===== src/rtl/ajw_alu_pkg.sv =====
// Shared ALU package: datapath width, default lookahead group size and word type.
package ajw_alu_pkg;
  localparam int XLEN      = 32;
  localparam int CLA_GROUP = 4;

  typedef logic [XLEN-1:0] word_t;
endpackage


===== src/rtl/ajw_cla_group.sv =====
// One carry-lookahead group: flattened in-group carries plus group generate/propagate.
import ajw_alu_pkg::*;

module ajw_cla_group #(
  parameter int GROUP = CLA_GROUP
) (
  input  logic [GROUP-1:0] op_x,
  input  logic [GROUP-1:0] op_y,
  input  logic             cin,
  output logic [GROUP-1:0] sum,
  output logic             gg,
  output logic             gp
);

  logic [GROUP-1:0] g;
  logic [GROUP-1:0] p;
  logic [GROUP-1:0] c;

  assign g = op_x & op_y;
  assign p = op_x ^ op_y;

  // GG/GP must not depend on cin so the group-level lookahead has no loop.
  always_comb begin
    logic term;
    gg   = 1'b0;
    term = 1'b0;
    for (int j = 0; j < GROUP; j++) begin
      term = g[j];
      for (int k = j + 1; k < GROUP; k++) term = term & p[k];
      gg = gg | term;
    end
    gp = &p;
  end

  // c[i] = g[i-1] | p[i-1]&g[i-2] | ... | p[i-1..0]&cin, as a sum of products
  always_comb begin
    logic acc;
    logic term;
    c    = '0;
    acc  = 1'b0;
    term = 1'b0;
    for (int i = 0; i < GROUP; i++) begin
      acc = cin;
      for (int j = 0; j < i; j++) acc = acc & p[j];
      for (int j = 0; j < i; j++) begin
        term = g[j];
        for (int k = j + 1; k < i; k++) term = term & p[k];
        acc = acc | term;
      end
      c[i] = acc;
    end
  end

  assign sum = p ^ c;

endmodule


===== src/rtl/ajw_addsub_core.sv =====
// Registered two-level carry-lookahead adder; subtraction via inverted opY_i and cin_i=1.
// Define AJW_ADDSUB_FLAGS_EN to add the registered ovf_o and zero_o flags.
import ajw_alu_pkg::*;

module ajw_addsub_core #(
  parameter int WIDTH = XLEN,
  parameter int GROUP = CLA_GROUP
) (
  input  logic             clk_i,
  input  logic             rst_ni,
  input  logic [WIDTH-1:0] opX_i,
  input  logic [WIDTH-1:0] opY_i,
  input  logic             cin_i,
  output logic [WIDTH-1:0] sum_o,
`ifdef AJW_ADDSUB_FLAGS_EN
  output logic             ovf_o,
  output logic             zero_o,
`endif
  output logic             cout_o
);

  localparam int NGRP = WIDTH / GROUP;

  logic [NGRP-1:0]  grp_g;
  logic [NGRP-1:0]  grp_p;
  logic [NGRP:0]    grp_c;
  logic [WIDTH-1:0] sum_d;

  for (genvar gi = 0; gi < NGRP; gi++) begin : g_grp
    ajw_cla_group #(.GROUP(GROUP)) u_grp (
      .op_x (opX_i[gi*GROUP +: GROUP]),
      .op_y (opY_i[gi*GROUP +: GROUP]),
      .cin  (grp_c[gi]),
      .sum  (sum_d[gi*GROUP +: GROUP]),
      .gg   (grp_g[gi]),
      .gp   (grp_p[gi])
    );
  end

  // Carry into every group computed directly from cin_i, GG and GP: no inter-group ripple.
  always_comb begin
    logic acc;
    logic term;
    grp_c = '0;
    acc   = 1'b0;
    term  = 1'b0;
    for (int k = 0; k <= NGRP; k++) begin
      acc = cin_i;
      for (int j = 0; j < k; j++) acc = acc & grp_p[j];
      for (int j = 0; j < k; j++) begin
        term = grp_g[j];
        for (int m = j + 1; m < k; m++) term = term & grp_p[m];
        acc = acc | term;
      end
      grp_c[k] = acc;
    end
  end

  always_ff @(posedge clk_i or negedge rst_ni) begin
    if (!rst_ni) begin
      sum_o  <= '0;
      cout_o <= 1'b0;
    end else begin
      sum_o  <= sum_d;
      cout_o <= grp_c[NGRP];
    end
  end

`ifdef AJW_ADDSUB_FLAGS_EN
  logic c_msb;
  logic ovf_d;

  // Carry into the MSB recovered from its sum and propagate bits.
  assign c_msb = sum_d[WIDTH-1] ^ opX_i[WIDTH-1] ^ opY_i[WIDTH-1];
  assign ovf_d = grp_c[NGRP] ^ c_msb;

  // zero_o clears in reset even though the reset sum is zero.
  always_ff @(posedge clk_i or negedge rst_ni) begin
    if (!rst_ni) begin
      ovf_o  <= 1'b0;
      zero_o <= 1'b0;
    end else begin
      ovf_o  <= ovf_d;
      zero_o <= ~|sum_d;
    end
  end
`endif

endmodule


===== config.mk =====
export PLATFORM = ihp-sg13g2
export DESIGN_NAME = ajw_addsub_core
export DESIGN_NICKNAME = d
export VERILOG_FILES = /design/src/rtl/ajw_alu_pkg.sv /design/src/rtl/ajw_cla_group.sv /design/src/rtl/ajw_addsub_core.sv
export SDC_FILE = /design/constraint.sdc
export NUM_CORES = 1
export LEC_CHECK = 0
export BUFFER_PORTS_ARGS = -buffer_cell sg13g2_buf_2
export CAP_MARGIN = 40
export CORE_ASPECT_RATIO = 2
export CORE_MARGIN = 18
export CORE_UTILIZATION = 55
export CTS_BUF_LIST = sg13g2_buf_4
export CTS_CLUSTER_SIZE = 4
export DETAILED_ROUTE_END_ITERATION = 16
export GPL_ROUTABILITY_DRIVEN = 0
export HOLD_SLACK_MARGIN = 0.12
export PLACE_DENSITY = 0.95
export SLEW_MARGIN = 40
export SYNTH_ARGS = -nofsm -noshare
export SYNTH_HDL_FRONTEND = slang
export SYNTH_SLANG_ARGS = --single-unit

===== constraint.sdc =====
create_clock -name clk_i -period 2.3 [get_ports clk_i]
set_input_delay 0.345 -clock clk_i [delete_from_list [all_inputs] [get_ports clk_i]]
set_output_delay 0.345 -clock clk_i [all_outputs]
set_load 0.1 [all_outputs]

==> results of run 1 <==
## layer usage
| metal | up-vias | global-route usage [%] | wire length (um) |
|---|---|---|---|
| Metal1 | 1301 | - | - |
| Metal3 | 83 | 8.756 | 2761 |
| Metal2 | 985 | 25.66 | 6001 |
| Metal5 | - | 0 | 0 |
| Metal4 | 0 | 0.1790 | 399 |
## where the power goes
group,switching (mW),total [mW],internal (mW)
combinational,0.609,0.812,0.203
sequential,0.0191,0.937,0.918
clock,0.139,0.291,0.152
total,0.767,2.04,1.27
## flip-flops by register name (all words and copies together), names as in the netlist
name and flops:
sum_o 32, cout_o 1
## cell families after synthesis
family,Yosys count,share of synthesized area (%)
XOR/XNOR,62,20.40
AO/OA/AOI/OAI,74,17.52
flip-flops,33,36.64
AND/OR/NAND/NOR,117,23.07
buffers and inverters,17,2.385
## stage by stage
| step | total power [mW] | area [sq um] | worst slack [ns] | std cells | utilization, % |
|---|---|---|---|---|---|
| 2_1_floorplan | 1.551 | 4413 | 0.6397 | 303 | - |
| 5_1_grt | 2.123 | 5501 | 0.4233 | 422 | 70.14 |
| 3_5_place_dp | 1.758 | 5333 | 0.3310 | 406 | 67.99 |
| 4_1_cts | 2.051 | 5501 | 0.5651 | 422 | 70.14 |
| 3_3_place_gp | 1.743 | 5333 | 0.3688 | 406 | 67.99 |
| 6_report | 2.040 | 5501 | 0.5611 | 422 | 70.14 |
## placed cells by master (no fill, tap or decap), types with 2 or more instances in the layout
master / instances
nand3_1: 11
a221oi_1: 8
nor4_1: 4
o21ai_1: 26
a21o_1: 12
or2_1: 11
buf_1: 7
nand2_1: 24
dfrbpq_1: 33
and2_1: 12
or3_1: 5
a22oi_1: 2
nand4_1: 3
nor3_1: 10
nor2b_1: 3
xor2_1: 20
buf_2: 99
xnor2_1: 42
buf_4: 9
and3_1: 3
inv_1: 21
a21oi_1: 24
nor2_1: 28
## worst min-delay path by stage
stage,start,to,slack [ns],cells after the start
global route,opX_i[0],sum_o[0],0.27,2
floorplan,opX_i[0],sum_o[0],0.43,1
CTS,opX_i[0],sum_o[0],0.28,2
global placement,opX_i[0],sum_o[0],0.52,2
detailed placement,opX_i[0],sum_o[0],0.52,2
finish,opX_i[0],sum_o[0],0.29,2
## area by class of cell
type / count / area [sq um] / share of cell area, %
clock buffers: 9 / 130.6 / 2.375
clock inverters: 7 / 38.10 / 0.6926
inverters: 14 / 76.20 / 1.385
multi-input cells: 253 / 2691 / 48.91
flip-flops and latches: 33 / 1617 / 29.39
repair buffers: 106 / 948.9 / 17.25
==> impl_metrics.toml, run 1 <==
[clocking]
cts.htree.levels = 3
clockRootBuffer = "buf_4"
holdBufCountCts = 0
clock_sinks = 33
tritoncts = "done"
clkTransAtPathRegs_ns = 0.04
cts_buffers = 9
cts_resized = 0
cts_setup_buffers = 0
cts_buffer_depth = 2

[sta]
final.setup.tns_ns = 0
worstMarginPinSlew_ns = 0.2922
slew_headroom_pct = 88.35
grt_setup_unrepaired = "false"
max_freq_ghz = 0.5751
setup_viol = 0
drv_fanout = 0
fin_hold_ws_ns = 0.2859
timing.final.crit_period_ns = 1.739
drv_slew = 0
period_share_pct = 75.61
finalHoldViolations = 0

[worst_setup_path]
worst-path-stages = 10
crit_chain = "buf_2, a221oi_1, o21ai_1, and4_2, a221oi_1, o21ai_1, a221oi_1, nor3_1, a21oi_2, xnor2_1"
critPathMaxStageDelay_ns = 0.28
critPathLaunchType = "input port"
critPathRequiredTime_ns = 2.40
crit_type = "in -> reg"
critPathArrivalTime_ns = 1.84
cp_num_buf_inv = 1
crit_fanout = 5
crit_top_cell = "a221oi_1"
end_kind = "flip-flop"
crit_path_end = "sum_o[31]"
critical_path.top_delay_family = "compound AO/OA/AOI/OAI gates"
crit_start = "opY_i[3]"
crit_slowest_cell = "a221oi_1"

[power_and_ir_drop]
power.static_leakage_nw = 178.9
power.density_nw_per_um2 = 370.8
vdd_drop_max_mv = 4.594

[run]
max-cap-violations = 0

[synth]
yosysTopAreaCell = "dfrbpq_1"
avgSynthCellArea_sq_um = 14.56
ys_ff_latch = 33
synthFlopType = "dfrbpq_1"
syn_inst = 303
synth.cells.most_frequent = "xnor2_1 (42), dfrbpq_1 (33), nor2_1 (28)"
yosys_warnings = 1
synthesis.nets = 370
synth_top_area_share_pct = 36.64
synth.distinct_cells = 27
ys_top_cells_by_area = "dfrbpq_1 (37%), xnor2_1 (14%), xor2_1 (6.6%)"
synth_area_sq_um = 4413
yosysMostFrequentCell = "xnor2_1"
ys_seq_area_share_pct = 36.64

[die]
dieArea_sq_um = 16160
core_sq_um = 7844
die_w_um = 99.34
die_y_um = 162.7
start_util_pct = 56.26
rows = 33
taps = 0
ios = 100

[route]
vias_per_cell = 5.614
drc = 0
detail_route.wl_per_cell_um = 21.71
drtIter0Drc = 134
routed_wl_mm = 9.162
ant_nets = 0
dr_total_vias = 2369
drt-pass1-iter-count = 4

[grt]
grt_pass1_vias = 2198
grt_max_degree = 9
antenna_found_initial = 0
grt_pass1_wl_mm = 14.13
grt_overflow = 0
grt_use_total_pct = 8.174

[status]
outcome = "finished, final reports clean"

[placement]
port_buffers = 99
dp_hpwl_mm = 7.903

[min_path]
min_path_type = "in -> reg"

[layout]
final_nets = 484
drive_gt1_share_pct = 26.54
nFillCells = 394
synthToLayoutAreaGrowth_pct = 24.67
insertedDiodeCount = 0
Note: power is estimated with default switching activity, not from simulation.
==> run 2, diff against run 1 <==
Settings changed: ABC_AREA from default to 1, CORE_ASPECT_RATIO 2 to default, CORE_UTILIZATION 55 to 49.
Clock period 2.3 ns to 1.8 ns, I/O delays scaled along.
==> impl_metrics.toml, run 2 <==
[grt]
grt_use_total_pct = 16.54
grt_max_degree = 9
antenna_found_initial = 0
grt_pass1_wl_mm = 25.22
grt_pass1_vias = 3392
grt_overflow = 0

[die]
ios = 100
rows = 22
die_y_um = 120.4
start_util_pct = 49.92
taps = 0
die_w_um = 120.4
core_sq_um = 6985
dieArea_sq_um = 14490

[worst_setup_path]
crit_top_cell = "nand2_2"
critPathMaxStageDelay_ns = 0.16
crit_fanout = 3
crit_slowest_cell = "nand3_1"
end_kind = "flip-flop"
critPathArrivalTime_ns = 3.67
critPathRequiredTime_ns = 1.91
critPathLaunchType = "input port"
crit_type = "in -> reg"

[route]
drt-pass1-iter-count = 4
routed_wl_mm = 16.29
drt-metal2-wl_mm = 8.264
drc = 0
dr_wl_metal4_mm = 3.110
ant_nets = 0
vias_per_cell = 5.933
dr_total_vias = 3079
metal3WireLength_mm = 4.901
routed.top_layer = "Metal5"
drtIter0Drc = 254
detail_route.wl_per_cell_um = 31.39

[synth]
synth.distinct_cells = 18
avgSynthCellArea_sq_um = 16.37
ys_top_cells_by_area = "dfrbpq_1 (46%), xor2_1 (18%), nand2_2 (11%)"
syn_inst = 213
yosysMostFrequentCell = "nand2_1"
synthesis.nets = 280
synth_top_area_share_pct = 46.36
yosysTopAreaCell = "dfrbpq_1"
ys_ff_latch = 33
ys_seq_area_share_pct = 46.36
synth_area_sq_um = 3487
yosys_warnings = 1
synthFlopType = "dfrbpq_1"
synth.cells.most_frequent = "nand2_1 (47), xor2_1 (44), nand2_2 (36)"

[sta]
finalHoldViolations = 0
drv_fanout = 0
setup_viol = 24
fin_hold_ws_ns = 0.2681
final.setup.worst_slack_ns = -1.766
slew_headroom_pct = 89.46
grt_setup_unrepaired = "true"
drv_slew = 0
worstMarginPinSlew_ns = 0.2643
final.setup.tns_ns = -26.08
max_freq_ghz = 0.2804
period_share_pct = 198.1
timing.final.crit_period_ns = 3.566

[layout]
nFillCells = 181
synthToLayoutAreaGrowth_pct = 78.67
reg_top3 = "sum_o (32), cout_o (1)"
utilization_pct = 89.19
final_cell_mix = "buf_1 (161), buf_2 (118), xor2_1 (44)"
insertedDiodeCount = 0
top_register = "sum_o"
final_common_cell = "buf_1"
final_nets = 581
largest_reg_flops = 32
drive_gt1_share_pct = 35.65

[status]
violations = "negative setup slack"
outcome = "complete, but fails checks"

[placement]
pre_cts_ws_ns = -1.541
port_buffers = 99
dp_hpwl_mm = 6.981

[clocking]
cts_buffer_depth = 2
tritoncts = "done"
clkTransAtPathRegs_ns = 0.04
clockRootBuffer = "buf_4"
cts_buffers = 9
cts.htree.levels = 3
clock_sinks = 33

[power_and_ir_drop]
switching_share_pct = 38.84
power.static_leakage_nw = 119.6
p_sw_mw = 1.098
vdd_drop_max_mv = 5.767
power.density_nw_per_um2 = 453.8
internal_power_mw = 1.729
pwr-share-clk_pct = 15.0
pwr-share-seq_pct = 41.9
p_comb_share_pct = 43.1

[min_path]
holdPathStages = 3
min_path_type = "in -> reg"

[run]
max-cap-violations = 0
-- run 2: layout make-up --
class                   count  area [sq um]  area share, %
clock buffers               9         130.6          2.097
multi-input cells         173          1860          29.85
inverters                   7         43.55         0.6989
repair buffers            290          2542          40.80
flip-flops and latches     33          1617          25.95
clock inverters             7         38.10         0.6115
-- run 2: final timing paths --
path / from / end / slack (ns)
worst max-delay path: cin_i / sum_o[30] / -1.77
worst min-delay path: opX_i[31] / cout_o / 0.27
max in group asynchronous: rst_ni / sum_o[2] / 1.19
min in group asynchronous: rst_ni / sum_o[4] / 0.28
-- run 2: power groups by stage --
stage	Clock, mW	Combinational [mW]	Sequential, mW
global placement	0	0.923	1.18
CTS	0.391	1.15	1.18
floorplan	0	0.186	1.68
finish	0.424	1.22	1.18
detailed placement	0	0.947	1.19
global route	0.462	1.28	1.19
-- run 2: critical path: cells and delay by family --
family | cells | cell delay, ns
simple gates | 44 | 3.07
compound gates | 1 | 0.14
buf+inv | 3 | 0.19
-- run 2: through the flow --
stage | cell area (sq um) | instances | power, mW
6_report | 6231 | 519 | 2.827
5_1_grt | 6231 | 519 | 2.934
4_1_cts | 6643 | 607 | 2.714
3_5_place_dp | 4872 | 378 | 2.132
3_3_place_gp | 4872 | 378 | 2.103
2_1_floorplan | 3495 | 213 | 1.861
-- run 2: per-layer routing --
layer	global-route usage (%)	up-vias
Metal5	0	-
Metal1	-	1297
Metal4	8.874	2
Metal3	17.12	321
Metal2	44.90	1459
-- run 2: cells by family (layout without fill, tap and decap cells) --
group                  count (synthesis)  count (layout)  synth area share (%)
AND/OR/NAND/NOR                      114             114                 28.82
XOR/XNOR                              51              51                 21.23
flip-flops                            33              33                 46.36
AO/OA/AOI/OAI                          8               8                 2.341
buffers and inverters                  7             313                 1.249
-- run 2: timing repair --
| item | 4_1_cts | 5_1_grt |
|---|---|---|
| hold buffers | 0 | 0 |
| gates cloned | 0 | 0 |
| setup buffers | 232 | 53 |
| pin swaps | 4 | 8 |
| endpoints found under the setup margin | 19 | 24 |
| gates resized for setup | 5 | 49 |
==> run 3, diff against run 2 <==
Settings changed: PLACE_DENSITY 0.95 to 0.79.
==> impl_metrics.toml, run 3 (same netlist as run 2, synthesis figures left out) <==
[layout]
final_nets = 563
largest_reg_flops = 32
synthToLayoutAreaGrowth_pct = 72.89
final_common_cell = "buf_1"
top_register = "sum_o"
regArea_sq_um = 1617
multi_input_area_sq_um = 1880
fin_cells = 501
utilization_pct = 86.31
reg_top3 = "sum_o (32), cout_o (1)"
insertedDiodeCount = 0
final_cell_mix = "buf_1 (153), buf_2 (113), nand2_2 (45)"
nFillCells = 211
drive_gt1_share_pct = 35.93

[clocking]
cts.htree.levels = 3
cts_buffers = 9
clock_sinks = 33
clkTransAtPathRegs_ns = 0.05
tritoncts = "done"
clockRootBuffer = "buf_4"
holdBufCountCts = 0
cts_buffer_depth = 2

[die]
die_w_um = 120.4
die_y_um = 120.4
dieArea_sq_um = 14490
ios = 100
rows = 22
start_util_pct = 49.92
taps = 0
core_sq_um = 6985

[route]
drc = 0
detail_route.wl_per_cell_um = 31.47
ant_nets = 0
routed_wl_mm = 15.76
dr_total_vias = 2971
drt-pass1-iter-count = 4
drtIter0Drc = 246
vias_per_cell = 5.930

[power_and_ir_drop]
p_sw_mw = 1.089
totalPowerFinal_mw = 2.786
p_comb_share_pct = 42.1
pwr-share-clk_pct = 15.2
power.density_nw_per_um2 = 462.1
power.static_leakage_nw = 124.3
switching_share_pct = 39.07
internal_power_mw = 1.697
vdd_drop_max_mv = 6.145
pwr-share-seq_pct = 42.7

[grt]
grt_max_degree = 9
grt_pass1_vias = 3409
grt_use_total_pct = 17.38
grt_overflow = 0
antenna_found_initial = 0
grt_pass1_wl_mm = 26.14

[worst_setup_path]
end_kind = "flip-flop"
crit_top_cell = "buf_1"
crit_fanout = 2
critPathMaxStageDelay_ns = 0.14
crit_type = "in -> reg"
critPathLaunchType = "input port"
critPathArrivalTime_ns = 3.84
critPathRequiredTime_ns = 1.92
crit_slowest_cell = "nand3_1"

[sta]
period_share_pct = 206.9
worstMarginPinSlew_ns = 0.2665
finalHoldViolations = 0
final.setup.worst_slack_ns = -1.924
setup_viol = 21
slew_headroom_pct = 89.37
max_freq_ghz = 0.2685
drv_fanout = 0
grt_setup_unrepaired = "true"
drv_slew = 0
timing.final.crit_period_ns = 3.724

[status]
outcome = "complete, but fails checks"
violations = "negative setup slack"

[placement]
dp_cells = 381
dp_hpwl_mm = 6.439
port_buffers = 99

[run]
max-cap-violations = 0

[min_path]
min_path_type = "in -> async"
run 3: cell types whose count changed in the layout (fill, tap and decap cells not counted):
cell,change
buf_2,-5
buf_1,-8
a21oi_2,+1
a21oi_1,-1
buf_8,-5
nand2_2,+4
nand2_1,-4
run 3: worst max-delay path by stage:
stage | to | slack (ns) | start
3_3_place_gp | sum_o[31] | -1.29 | opX_i[0]
4_1_cts | sum_o[16] | -1.14 | opY_i[0]
3_5_place_dp | cout_o | -1.46 | opY_i[0]
2_1_floorplan | sum_o[27] | -1.13 | opX_i[0]
6_report | sum_o[12] | -1.92 | opX_i[0]
5_1_grt | sum_o[12] | -2.07 | opX_i[0]
run 3: area by class of cell:
class                      count  area share [%]
timing repair buffer         272           38.49
multi-input combinational    173           31.18
sequential                    33           26.81
clock buffer                   9           2.167
inverter                       7          0.7222
clock inverter                 7          0.6320
run 3: critical path, delay by kind of cell:
kind	cells	cell delay [ns]
AOI/OAI and AO/OA	2	0.17
and+or+nand+nor	22	1.25
buffers and inverters	28	2.12
run 3: through the flow:
step | cell area, sq um | TNS [ns] | hold slack [ns] | setup WS [ns]
after CTS | 6701 | -20.07 | 0.2307 | -1.139
after global routing | 6029 | -31.82 | 0.2548 | -2.072
after global placement | 4893 | -15.01 | 0.4588 | -1.287
after floorplan | 3495 | -12.67 | 0.3670 | -1.126
after detailed placement | 4893 | -17.40 | 0.4598 | -1.456
final | 6029 | -26.59 | 0.2714 | -1.924
run 3: power by group through the flow:
stage          Clock, mW  Sequential [mW]  Combinational [mW]
2_1_floorplan          0             1.68               0.186
3_3_place_gp           0             1.18               0.927
3_5_place_dp           0             1.18               0.943
4_1_cts            0.379             1.18                1.15
5_1_grt            0.453             1.20                1.24
6_report           0.424             1.19                1.17
run 3: routing by layer:
layer,track usage (%),share of wire [%],routed length [um]
Metal2,47.95,51,7985
Metal3,17.70,31,4884
Metal4,8.940,18,2893
Metal5,0,0,0
run 3: timing repair:
| action | 4_1_cts | 5_1_grt |
|---|---|---|
| setup buffers | 216 | 23 |
| pin swaps | 1 | 10 |
| gates resized for setup | 7 | 34 |
| setup endpoints to repair | 18 | 23 |
